<file path="src/rtl/alu_seq_ctrl.sv">
// Vector sequencer: reads each element from RAM, runs it through an external ALU, writes the result back in place.
// Build macro SEQ_PERF_CNT_EN adds a saturating busy-cycle counter on output perf_cycles.
module alu_seq_ctrl #(
  parameter int ADDR_STEP = 4
) (
  input  logic        clk,
  input  logic        rst_n,
`ifdef SEQ_PERF_CNT_EN
  output logic [15:0] perf_cycles,
`endif
  input  logic        start,
  input  logic [31:0] base_addr,
  input  logic [7:0]  length,
  input  logic [3:0]  aluop,
  input  logic [31:0] operand,
  output logic        busy,
  output logic        done,
  output logic        ram_we,
  output logic [31:0] ram_addr,
  output logic [31:0] ram_wdata,
  input  logic [31:0] ram_rdata,
  output logic [3:0]  alu_op,
  output logic [31:0] alu_a,
  output logic [31:0] alu_b,
  input  logic [31:0] alu_result
);

  localparam logic [31:0] L_STEP = 32'(ADDR_STEP);

  typedef enum logic [2:0] {
    S_IDLE,
    S_RD,
    S_EX,
    S_WR,
    S_DONE
  } state_t;

  state_t      r_state;
  logic        r_busy;
  logic        r_done;
  logic        r_ram_we;
  logic [31:0] r_ram_addr;
  logic [31:0] r_addr;
  logic [7:0]  r_cnt;
  logic [7:0]  r_len;
  logic [3:0]  r_op;
  logic [31:0] r_operand;
  logic [31:0] r_result;
  logic        w_in_ex;
  logic        w_accept;

  assign w_in_ex  = (r_state == S_EX);
  assign w_accept = (r_state == S_IDLE) && start;

  always_ff @(posedge clk or negedge rst_n) begin
    if (!rst_n) begin
      r_state    <= S_IDLE;
      r_busy     <= 1'b0;
      r_done     <= 1'b0;
      r_ram_we   <= 1'b0;
      r_ram_addr <= '0;
      r_addr     <= '0;
      r_cnt      <= '0;
      r_len      <= '0;
      r_op       <= '0;
      r_operand  <= '0;
      r_result   <= '0;
    end else begin
      r_done   <= 1'b0;
      r_ram_we <= 1'b0;
      case (r_state)
        S_IDLE: begin
          if (start) begin
            r_addr    <= base_addr;
            r_len     <= length;
            r_op      <= aluop;
            r_operand <= operand;
            r_cnt     <= '0;
            r_busy    <= 1'b1;
            if (length != 8'd0) begin
              r_ram_addr <= base_addr;
              r_state    <= S_RD;
            end else begin
              r_done  <= 1'b1;
              r_state <= S_DONE;
            end
          end
        end
        S_RD: begin
          r_state <= S_EX;
        end
        S_EX: begin
          // ram_rdata is valid now, so the ALU result reflects the element just read
          r_result <= alu_result;
          r_ram_we <= 1'b1;
          r_state  <= S_WR;
        end
        S_WR: begin
          if (r_cnt == r_len - 8'd1) begin
            r_done  <= 1'b1;
            r_state <= S_DONE;
          end else begin
            r_cnt      <= r_cnt + 8'd1;
            r_addr     <= r_addr + L_STEP;
            r_ram_addr <= r_addr + L_STEP;
            r_state    <= S_RD;
          end
        end
        S_DONE: begin
          r_busy  <= 1'b0;
          r_state <= S_IDLE;
        end
        default: begin
          r_busy  <= 1'b0;
          r_state <= S_IDLE;
        end
      endcase
    end
  end

`ifdef SEQ_PERF_CNT_EN
  logic [15:0] r_perf;

  always_ff @(posedge clk or negedge rst_n) begin
    if (!rst_n) begin
      r_perf <= '0;
    end else if (w_accept) begin
      r_perf <= '0;
    end else if (r_busy && (r_perf != 16'hFFFF)) begin
      r_perf <= r_perf + 16'd1;
    end
  end

  assign perf_cycles = r_perf;
`endif

  assign busy      = r_busy;
  assign done      = r_done;
  assign ram_we    = r_ram_we;
  assign ram_addr  = r_ram_addr;
  assign ram_wdata = r_ram_we ? r_result : '0;
  assign alu_op    = w_in_ex ? r_op : '0;
  assign alu_a     = w_in_ex ? ram_rdata : '0;
  assign alu_b     = w_in_ex ? r_operand : '0;

endmodule

</file>
<file path="config.mk">
export PLATFORM = asap7
export DESIGN_NAME = alu_seq_ctrl
export DESIGN_NICKNAME = d
export VERILOG_FILES = /design/src/rtl/alu_seq_ctrl.sv
export SDC_FILE = /design/constraint.sdc
export NUM_CORES = 1
export LEC_CHECK = 0
export ABC_AREA = 1
export BUFFER_PORTS_ARGS = -buffer_cell BUFx3_ASAP7_75t_R
export CAP_MARGIN = 20
export CORE_ASPECT_RATIO = 1.75
export CORE_UTILIZATION = 40
export CORNER = WC
export CTS_CLUSTER_DIAMETER = 20
export DETAILED_ROUTE_END_ITERATION = 12
export PLACE_DENSITY_LB_ADDON = 0.2
export SLEW_MARGIN = 15
export SYNTH_ARGS = -nofsm -noshare
export SYNTH_HDL_FRONTEND = slang
export SYNTH_SLANG_ARGS = --single-unit
</file>
<file path="constraint.sdc">
# times in ps, capacitances in fF
create_clock -name clk -period 700 [get_ports clk]
set_input_delay 105 -clock clk [delete_from_list [all_inputs] [get_ports clk]]
set_output_delay 105 -clock clk [all_outputs]
set_load 0.5 [all_outputs]
</file>
# [Word-level counts from Yosys, hierarchy flattened]
# Index checks and enable logic that the tools add are counted.
[word_totals] reg_bits=154 input_bits=143 out_inout_bits=135 word_cells=54
[op_classes] addsub=3 n_eq_ne=7 n_mux=24 n_bitwise=1 n_reduce_logical=8
[ops] op="32-bit 2-to-1 mux" n=7
[ops] op="32-bit case mux with 2 select lines" n=2
[ops] op="32-bit by 3-bit adder with 32-bit output, second input constant" n=1
[ops] op="8-bit 2-to-1 mux" n=2
[ops] op="8-bit case mux with 2 select lines" n=1
[ops] op="3-bit case mux with 4 select lines" n=1
[ops] op="3-bit 2-to-1 mux" n=3
[ops] op="8-bit by 1-bit adder with 8-bit output, second input constant" n=1
[ops] op="8-bit == test" n=1
[ops] op="8-bit nonzero test" n=1
[ops] op="8-bit by 1-bit subtractor with 8-bit output, second input constant" n=1
[ops] op="3-bit by 2-bit == test with 1-bit output, second input constant" n=2
[ops] op="1-bit 2-to-1 mux" n=5
[ops] op="4-bit 2-to-1 mux" n=1
[ops] op="2-bit != test, second input constant" n=2
[ops] op="1-bit case mux with 2 select lines" n=2
[ops] op="2-bit AND reduction" n=2
[ops] op="4-bit AND reduction" n=1
[ops] op="3-bit by 1-bit == test with 1-bit output, second input constant" n=1
[ops] op="3-bit zero test" n=1
[ops] op="3-bit AND reduction" n=1
[ops] op="3-bit OR reduction" n=1
[ops] op="2-bit by 1-bit != test with 1-bit output, second input constant" n=1
[ops] op="2-bit nonzero test" n=1
[ops] op="1-bit NOT" n=1

# [Longest topological paths before layout]
# Gate-level depths: netlist (run 1).
[depth] depth_word=4 depth_mapped=14 depth_no_buf=12

# [Least setup slack after synthesis (run 1)]
# Ideal clock, no wire load.
[synth_timing] path_kind="register to register" start="register r_len[2]" end="register r_addr[24]" t_arrival_ps=530.5 t_required_ps=660.5 slack_ps=130.0 path_stages_with_launch=11 path_cell_list="DFFASRHQNx1 -> NAND3x2 -> NOR3x1 -> XOR2x2 -> NOR2x1 -> NAND2x1 -> OAI21x1 -> NAND2x2 -> BUFx12f -> NAND2x1 -> OAI21x1"
[synth_between] elab_chain_cells=4
[synth_lines] item="start, declared" line_no="45" rtl="logic [7:0] r_len;"
[synth_lines] item="start signal, assigned" line_no="75" rtl="r_len <= length;"
[synth_lines] item="8-bit by 1-bit subtractor with 8-bit output" line_no="99" rtl="if (r_cnt == r_len - 8'd1) begin"
[synth_lines] item="8-bit == test" line_no="99"
[synth_lines] item="2-bit != test (no source line)"
[synth_lines] item="3-bit AND reduction (no source line)"
[synth_lines] item="end signal, assigned" line_no="74" rtl="r_addr <= base_addr;"
[synth_lines] item="end signal, assigned" line_no="104" rtl="r_addr <= r_addr + L_STEP;"
[synth_lines] item="end, declared" line_no="43" rtl="logic [31:0] r_addr;"
# Every way passes these cells.
# A chain may end at the register's enable or synchronous reset.

# [Worst setup path after layout (run 1)]
[layout_timing] start="register r_len[1]" end="register r_ram_addr[14] (netlist: ram_addr[14])"
[layout_between] elab_chain_cells=4
[layout_lines] item="8-bit by 1-bit subtractor with 8-bit output" line_no="99"
[layout_lines] item="8-bit == test" line_no="99"
[layout_lines] item="2-bit != test (no source line)"
[layout_lines] item="4-bit AND reduction (no source line)"
[layout_lines] item="end signal, assigned" line_no="81" rtl="r_ram_addr <= base_addr;"
[layout_lines] item="end signal, assigned" line_no="105" rtl="r_ram_addr <= r_addr + L_STEP;"
[layout_lines] item="end, declared" line_no="42" rtl="logic [31:0] r_ram_addr;"
# Every way passes these cells.

==> run summary, run 1 <==
Syn Inst Count: 1027
Placed Area: 167 um^2
Placement Setup Slack: 75.7 ps
Routed Antenna Nets: 0
CP peak stage delay: 135 ps
GP Congestion: 0.566
Core area: 333 um^2
Final Cycle Share: 90.6%
Top-level I/O count: 278
Final HPWL from detailed placement: 2.44 mm
Status: finished, final reports clean
Hold Path Class: primary input to asynchronous set/reset pin
Fmax: 1580 MHz
CP endpoint kind: flip-flop
Max Root-Sink Buffers: 2
Clock skew: 9.66 ps
Post-layout nets: 1579
Final WS setup: 66.0 ps
PortBufs: 277
Die ar.: 419 um^2
Most frequent cell after synthesis: NAND2x1
Die width: 15.9 um
Initial Util: 40.6%
Cell repeated most along the worst path: NAND2x1
Clock transition at path regs: 20 ps
CP Launch Point: r_len[1]$_DFFE_PN0P_
Mapped cell area: 135 um^2
Leak: 1900 nW
Num CTS Buffers: 17
Routed length per instance: 2.01 um
RSZ-0062 raised after global routing: no
Number of global-route vias before repair: 9269
Largest delay contributor family on the critical path: simple AND/OR/NAND/NOR gates
Share of layout cells above drive strength 1: 31.1%
Largest net degree at the start of global routing: 81
Skew-Pair Late Insertion Delay: 116 ps
Clock root buffer: BUFx8
PwrDens: 7700 mW/mm^2
Peak VDD IR: 2.73 mV
Tot Pwr: 1.35 mW
DR vias: 9939
Final setup fails: 0
Tightest Pin Transition: 261 ps
Cell taking the most area after synthesis: DFFASRHQNx1
Area contributors post-synth: DFFASRHQNx1, NAND2x1, NOR2x1
N_diodes: 0
Worst-case headroom to the max-slew limit: 18.3%
Gr usage total: 9.34%
Syn. warnings: 1
Row Count: 89
Post-CTS setup buffer count: 0
Ys flop type: DFFASRHQNx1
Final Max Tran Viols: 0
Synthesis-to-finish area growth: 29.8%
Gr ovfl total: 0
DRT iter0 DRCs: 161
Register area: 58.4 um^2
Die Y: 26.3 um
DR DRC count: 0
Critical path class: flip-flop to flip-flop
Critical-path cell list: NAND3x2, NOR3x1, XOR2x2, NOR2x1, NAND2x1, OAI21x1, AOI21x1, BUFx3, NAND2x1, NAND2x1
Area share of the largest cell type after synthesis: 43.1%
Multi-input combinational cell area: 65.8 um^2
Global-route wire length before repair: 4.95 mm
Slowest cell on crit path: DFFASRHQNx1
Sum of negative setup slack: 0 ps
Worst r2r src: r_len[1]$_DFFE_PN0P_
Required time of the critical path: 778 ps
DR pass1 iterations: 3
CTS tree: built
Arrival time at the worst endpoint: 712 ps
Critical path buffers and inverters: 1
Unique masters post-synth: 34
# fillers: 1845
Avg Inst Size Synth: 0.132 um^2
Setup crit start kind: flip-flop
CTS Sinks: 154
Design area: 176 um^2
Final WL: 3.26 mm
Via density: 6.11
Sequential area share after synthesis: 43.1%
H-tree depth: 4
Seq cells post-synth: 154
Ys async rst share: 100%
Crit path time final: 634 ps
Synth top cells by count: NAND2x1, DFFASRHQNx1, INVx1, NOR2x1, AO21x1
Max Cap Viol: 0
Final Hold Vio Count: 0
Critical path peak fanout: 22
-- cell usage in the layout, fill, tap and decap left out, drive strengths merged, types with 2 or more instances in the layout --
cell and instances:
AO21 98, OAI21 58, AND2 85, OA21 7, NAND2 185, XOR2 11, XNOR2 4, NOR2 123
AO32 2, OR2 4, OR3 4, AOI21 21, AND4 3, TIEHI 154, NAND3 11, DFFASRHQN 154
INV 132, AO22 7, NOR3 7, BUF 322, AND3 51
-- path summary, 6_finish.rpt --
kind / end / slack, ps / cells past startpoint
min in group clk: r_result[7]$_DFFE_PN0P_ / 19 / 2
worst max-delay path: ram_addr[14]$_DFFE_PN0P_ / 66 / 10
worst max register to register: ram_addr[14]$_DFFE_PN0P_ / 66 / 10
worst min register to register: r_addr[16]$_DFFE_PN0P_ / 83 / 1
max in group asynchronous: r_addr[30]$_DFFE_PN0P_ / 505 / 4
worst min-delay path: r_result[7]$_DFFE_PN0P_ / 4 / 2
-- flip-flops by register name, summed over array words and instances, names as in the netlist --
register,flops
r_addr,32
r_operand,32
r_result,32
ram_addr,32
r_cnt,8
r_len,8
r_op,4
r_state,3
busy,1
done,1
ram_we,1
-- layer usage --
metal / part of all wire (%) / track usage (%) / routed length [um] / vias to the layer above
M2: 37 / 20.9 / 1190 / 5464
M6: 0 / 0 / 0 / 0
M7: 0 / 0 / 0 / -
M3: 49 / 19.0 / 1590 / 547
M5: 2.5 / 2.56 / 83 / 0
M1: - / - / - / 3861
M4: 12 / 3.41 / 395 / 67
-- cells by family (layout without fill, tap and decap cells) --
kind of cell / count (synthesis) / count (layout) / synth area share [%]
DFF: 154 / 154 / 43.1
xor gates and xnor gates: 15 / 15 / 1.78
buffers and inverters: 186 / 454 / 8.27
and+or+nand+nor: 475 / 475 / 32.0
AOI/OAI and AO/OA: 196 / 196 / 14.8
other: 1 / 154 / 0.0323
-- cell type report --
cell class | count | area share (%)
flip-flops and latches | 154 | 33.2
inverters | 124 | 3.11
multi-input cells | 686 | 37.4
repair buffers | 299 | 15.4
clock inverters | 8 | 0.398
tie cells | 154 | 3.83
well taps | 178 | 2.95
clock buffers | 23 | 3.65
-- metrics by stage --
| step | hold slack [ps] | std cells | util, % |
|---|---|---|---|
| after floorplan | 76.8 | 1180 | - |
| after global placement | 82.4 | 1589 | 50.2 |
| after detailed placement | 82.0 | 1589 | 50.2 |
| after CTS | 15.5 | 1620 | 52.3 |
| after global routing | -0.374 | 1626 | 52.7 |
| final | 4.41 | 1626 | 52.7 |
-- power by group --
part | switching (mW) | internal, mW | total, mW
Combinational | 0.377 | 0.318 | 0.696
Clock | 0.0903 | 0.156 | 0.247
Sequential | 0.0719 | 0.337 | 0.409
Total | 0.539 | 0.811 | 1.35
-- timing repair --
action / in CTS / in global routing
gates resized for setup: 0 / 0
endpoints found under the hold margin: 0 / 11
hold buffers: 0 / 2
-- worst register-to-register path, stage delays in order, from the launching register on --
cell	delay (ps)
DFFASRHQNx1	135
NAND3x2	84
NOR3x1	58
XOR2x2	61
NOR2x1	18
NAND2x1	22
OAI21x1	36
AOI21x1	33
BUFx3	83
NAND2x1	41
NAND2x1	26
No activity file was read; power rests on OpenSTA's default activity.
==> inputs of run 2 (changes only) <==
MAX_ROUTING_LAYER = M5   (was default)
==> run summary, run 2 (synthesized netlist as in run 1, its figures left out) <==
Final Cycle Share: 90.4% (-0.16 points)
Gr usage total: 12.1% (+2.8 points)
Critical-path cell list: NAND3x2, NOR3x1, XOR2x2, NOR2x1, NAND2x1, OAI21x1, NAND2x2, BUFx6f, NAND2x1, OAI21x1
Clock transition at path regs: 20 ps (about the same)
Core area: 333 um^2 (unchanged)
Most frequent cells in the layout: BUFx3, NAND2x1, DFFASRHQNx1, TIEHIx1, NOR2x1
Synthesis-to-finish area growth: 29.4%
Top-level I/O count: 278 (unchanged)
Tot Pwr: 1.35 mW (-0.52%)
CTS tree: built
Final HPWL from detailed placement: 2.43 mm (-0.54%)
Crit path time final: 633 ps (-1.12 ps)
Clock skew: 9.51 ps (-0.147 ps)
N_diodes: 0 (unchanged)
Status: finished, final reports clean
Final setup fails: 0 (unchanged)
Final Hold Vio Count: 0 (unchanged)
Number of global-route vias before repair: 9246 (-0.25%)
Routed length per instance: 2.00 um (-0.46%)
Largest net degree at the start of global routing: 81 (unchanged)
Peak VDD IR: 2.91 mV (+6.8%)
CP endpoint kind: flip-flop
Share of layout cells above drive strength 1: 30.9% (-0.14 points)
Placed Area: 167 um^2 (unchanged)
DR vias: 9912 (-0.27%)
WL M2: 1.23 mm (+2.8%)
Via density: 6.11 (about the same)
Routed Antenna Nets: 0 (unchanged)
GP Congestion: 0.622 (+10%)
Leak: 1880 nW (-1.3%)
Max Root-Sink Buffers: 2 (unchanged)
CP Launch Point: r_len[1]$_DFFE_PN0P_
Final WL: 3.24 mm (-0.64%)
Fmax: 1580 MHz (+0.18%)
Die ar.: 419 um^2 (unchanged)
Global-route wire length before repair: 4.94 mm (-0.14%)
Arrival time at the worst endpoint: 706 ps (-6 ps)
Worst-case headroom to the max-slew limit: 17.6% (-0.71 points)
R2R depth: 10 (unchanged)
CTS Sinks: 154 (unchanged)
CP peak stage delay: 136 ps (about the same)
Hold Buf Count CTS: 0 (unchanged)
Gr ovfl total: 0 (unchanged)
Final core utilization: 52.6% (-0.14 points)
PwrDens: 7680 mW/mm^2 (-0.25%)
Sum of negative setup slack: 0 ps (unchanged)
RSZ-0062 raised after global routing: no
DR pass1 iterations: 3 (unchanged)
DR DRC count: 0 (unchanged)
Skew-Pair Late Insertion Delay: 115 ps (about the same)
DRT iter0 DRCs: 170 (+5.6%)
Die Y: 26.3 um (unchanged)
Setup crit start kind: flip-flop
Critical path peak fanout: 45 (+100%)
H-tree depth: 4 (unchanged)
Hold Path Class: primary input to asynchronous set/reset pin
Tightest Pin Transition: 264 ps (+2.27 ps)
Post-CTS setup buffer count: 0 (unchanged)
Die width: 15.9 um (unchanged)
M4 routed WL: 358 um (-9.4%)
PortBufs: 277 (unchanged)
Slowest cell on crit path: DFFASRHQNx1
Post-layout nets: 1575 (-0.25%)
WL M3: 1.56 mm (-1.9%)
Post_cts resized: 0 (unchanged)
Clock root buffer: BUFx8
Required time of the critical path: 773 ps (-5 ps)
Max Cap Viol: 0 (unchanged)
Critical path class: flip-flop to flip-flop
Initial Util: 40.6% (unchanged)
Design area: 175 um^2 (-0.27%)
Commonest non-fill, non-tap cell in the layout: BUFx3
Num CTS Buffers: 17 (unchanged)
Worst r2r src: r_len[1]$_DFFE_PN0P_
Row Count: 89 (unchanged)
Final Max Tran Viols: 0 (unchanged)
run 2: path summary, 6_finish.rpt:
check / endpoint / slack, ps
setup / recovery: r_addr[3]$_DFFE_PN0P_ / 67
hold / removal: r_result[7]$_DFFE_PN0P_ / 5
setup reg to reg: r_addr[3]$_DFFE_PN0P_ / 67
hold reg to reg: r_cnt[2]$_DFFE_PN0P_ / 82
max in group asynchronous: r_addr[30]$_DFFE_PN0P_ / 473
min in group clk: r_result[18]$_DFFE_PN0P_ / 19
run 2: critical path, delay by kind of cell, from the launching register on:
kind,cells,cell delay [ps]
AND/OR/NAND/NOR,6,246
flip-flops,1,136
buffers and inverters,1,61
XOR/XNOR,1,61
AO/OA/AOI/OAI,2,53
run 2: layout make-up:
cell class                 count  area, um^2
tie                          154        6.74
timing repair buffer         295        26.2
sequential                   154        58.4
multi-input combinational    686        65.8
inverter                     124        5.47
fill                        1835         158
clock buffer                  19        5.58
clock inverter                13        1.95
tap                          178        5.19
run 2: per-stage QoR:
step	instances	worst slack, ps	hold slack (ps)
after detailed placement	1589	74.3	82.2
after floorplan	1180	130	76.8
after CTS	1621	67.5	14.0
final	1623	67.2	5.30
after global placement	1589	85.0	82.4
after global routing	1623	45.4	6.76
run 2: layer usage:
| metal | vias up | track usage, % | share of wire [%] |
|---|---|---|---|
| M6 | 0 | - | 0 |
| M5 | 0 | 2.77 | 3.0 |
| M2 | 5458 | 21.3 | 38 |
| M1 | 3854 | - | - |
| M3 | 529 | 18.5 | 48 |
| M4 | 71 | 3.13 | 11 |
| M7 | - | - | 0 |
run 2: power by group:
| part | switching (mW) | total [mW] | internal [mW] |
|---|---|---|---|
| Clock | 0.0983 | 0.241 | 0.143 |
| Sequential | 0.0721 | 0.410 | 0.337 |
| Combinational | 0.377 | 0.695 | 0.317 |
==> inputs of run 3 (changes only) <==
BUFFER_PORTS_ARGS = -buffer_cell BUFx2_ASAP7_75t_R   (was -buffer_cell BUFx3_ASAP7_75t_R)
SLEW_MARGIN = 20   (was 15)
==> run summary, run 3 (synthesized netlist as in run 1, its figures left out) <==
Max Root-Sink Buffers: 2 (unchanged)
Core area: 333 um^2 (unchanged)
Arrival time at the worst endpoint: 713 ps (+7 ps)
Leak: 1720 nW (-8.0%)
Tightest Pin Transition: 235 ps (-28.8 ps)
Post_cts resized: 0 (unchanged)
Die width: 15.9 um (unchanged)
DRT iter0 DRCs: 198 (+16%)
Worst-case headroom to the max-slew limit: 26.6% (+9.0 points)
CP endpoint kind: flip-flop
Top-level I/O count: 278 (unchanged)
R2R Setup Slk: 64 ps (-3 ps)
Gr usage total: 12.1% (-0.055 points)
Worst r2r src: r_len[1]$_DFFE_PN0P_
CP Launch Point: r_len[1]$_DFFE_PN0P_
CTS tree: built
Hold path cells: 2
Final WL: 3.21 mm (-0.86%)
Final Cycle Share: 90.8% (+0.40 points)
Post-layout nets: 1581 (+0.38%)
Fmax: 1570 MHz (-0.44%)
DR pass1 iterations: 4 (+1)
Via density: 6.06 (-0.85%)
Final HPWL from detailed placement: 2.45 mm (+0.83%)
DR vias: 9864 (-0.48%)
Commonest non-fill, non-tap cell in the layout: BUFx2
GP Congestion: 0.633 (+1.8%)
Gr ovfl total: 0 (unchanged)
Die ar.: 419 um^2 (unchanged)
Hold Path Class: primary input to flip-flop
Die Y: 26.3 um (unchanged)
Routed Antenna Nets: 0 (unchanged)
Critical path peak fanout: 22 (-51%)
N_diodes: 0 (unchanged)
CTS Sinks: 154 (unchanged)
Largest net degree at the start of global routing: 76 (-6.2%)
R2R depth: 10 (unchanged)
Synthesis-to-finish area growth: 26.7%
Required time of the critical path: 777 ps (+4 ps)
Critical path class: flip-flop to flip-flop
Max Cap Viol: 0 (unchanged)
Row Count: 89 (unchanged)
DR DRC count: 0 (unchanged)
Num CTS Buffers: 17 (unchanged)
Peak VDD IR: 2.70 mV (-7.4%)
RSZ-0062 raised after global routing: no
H-tree depth: 4 (unchanged)
Tot Pwr: 1.33 mW (-1.0%)
Sum of negative setup slack: 0 ps (unchanged)
Worst setup endpoint: r_addr[25]$_DFFE_PN0P_
# fillers: 1880 (+2.5%)
Skew-Pair Late Insertion Delay: 118 ps (+3 ps)
Number of global-route vias before repair: 9327 (+0.88%)
Global-route wire length before repair: 4.92 mm (-0.47%)
PwrDens: 7760 mW/mm^2 (+1.1%)
Worst r2r dst: r_addr[25]$_DFFE_PN0P_
Final setup fails: 0 (unchanged)
Share of layout cells above drive strength 1: 31.2% (+0.29 points)
Final Max Tran Viols: 0 (unchanged)
Setup crit start kind: flip-flop
Final Hold Vio Count: 0 (unchanged)
Clock skew: 12.4 ps (+2.89 ps)
PortBufs: 277 (unchanged)
Clock transition at path regs: 19 ps (about the same)
Initial Util: 40.6% (unchanged)
Status: finished, final reports clean
Clock root buffer: BUFx8
Most frequent cells in the layout: BUFx2, NAND2x1, DFFASRHQNx1, TIEHIx1, NOR2x1
Crit path time final: 636 ps (+2.79 ps)
Routed length per instance: 1.97 um (-1.2%)
run 3: metal layers:
layer	track usage, %	routed length, um	vias to the layer above
M7	-	0	-
M6	-	0	0
M5	3.17	115	0
M4	4.00	381	87
M3	18.5	1540	525
M2	19.9	1170	5386
M1	-	-	3866
run 3: final cells by class:
cell class	instances	area [um^2]	share of cell area, %
tie	154	6.74	3.92
tap	178	5.19	3.02
sequential	154	58.4	34.0
clock inverter	8	0.656	0.382
multi-input combinational	686	65.8	38.3
timing repair buffer	301	22.8	13.3
inverter	124	5.47	3.19
clock buffer	24	6.55	3.81
run 3: what timing repair did:
item | 4_1_cts | 5_1_grt
hold buffers | 0 | 1
hold endpoints to repair | 0 | 1
setup buffers | 0 | 0
run 3: critical path, cell delays in order (launching register included):
cell and delay, ps:
DFFASRHQNx1 135, NAND3x2 84, NOR3x1 57, XOR2x2 61, NOR2x1 18, NAND2x1 23, OAI21x1 35, NAND2x2 65
BUFx6f 66, NAND2x1 27, OAI21x1 15
run 3: how the worst min path moves through the flow:
stage / endpoint / start
6_report: r_result[11]$_DFFE_PN0P_ / alu_result[11]
5_1_grt: r_result[24]$_DFFE_PN0P_ / alu_result[24]
4_1_cts: r_result[7]$_DFFE_PN0P_ / rst_n
3_5_place_dp: r_addr[17]$_DFFE_PN0P_ / r_addr[17]$_DFFE_PN0P_
3_3_place_gp: r_addr[17]$_DFFE_PN0P_ / r_addr[17]$_DFFE_PN0P_
2_1_floorplan: busy$_DFFE_PN0P_ / rst_n
run 3: report_power, final:
part,switching (mW),total (mW),internal [mW]
combinational,0.375,0.673,0.297
sequential,0.0730,0.411,0.337
clock,0.0892,0.248,0.159
total,0.537,1.33,0.793
run 3: metrics by stage:
stage / instances / hold slack (ps) / util, % / cell area, um^2 / setup slack, ps
detailed placement: 1592 / 83.3 / 49.1 / 164 / 73.2
finish: 1629 / 19.6 / 51.5 / 172 / 64.4
global route: 1629 / 14.2 / 51.5 / 172 / 42.4
floorplan: 1180 / 76.8 / - / 142 / 130
global placement: 1592 / 82.2 / 49.1 / 164 / 79.8
CTS: 1624 / 10.5 / 51.2 / 171 / 67.0
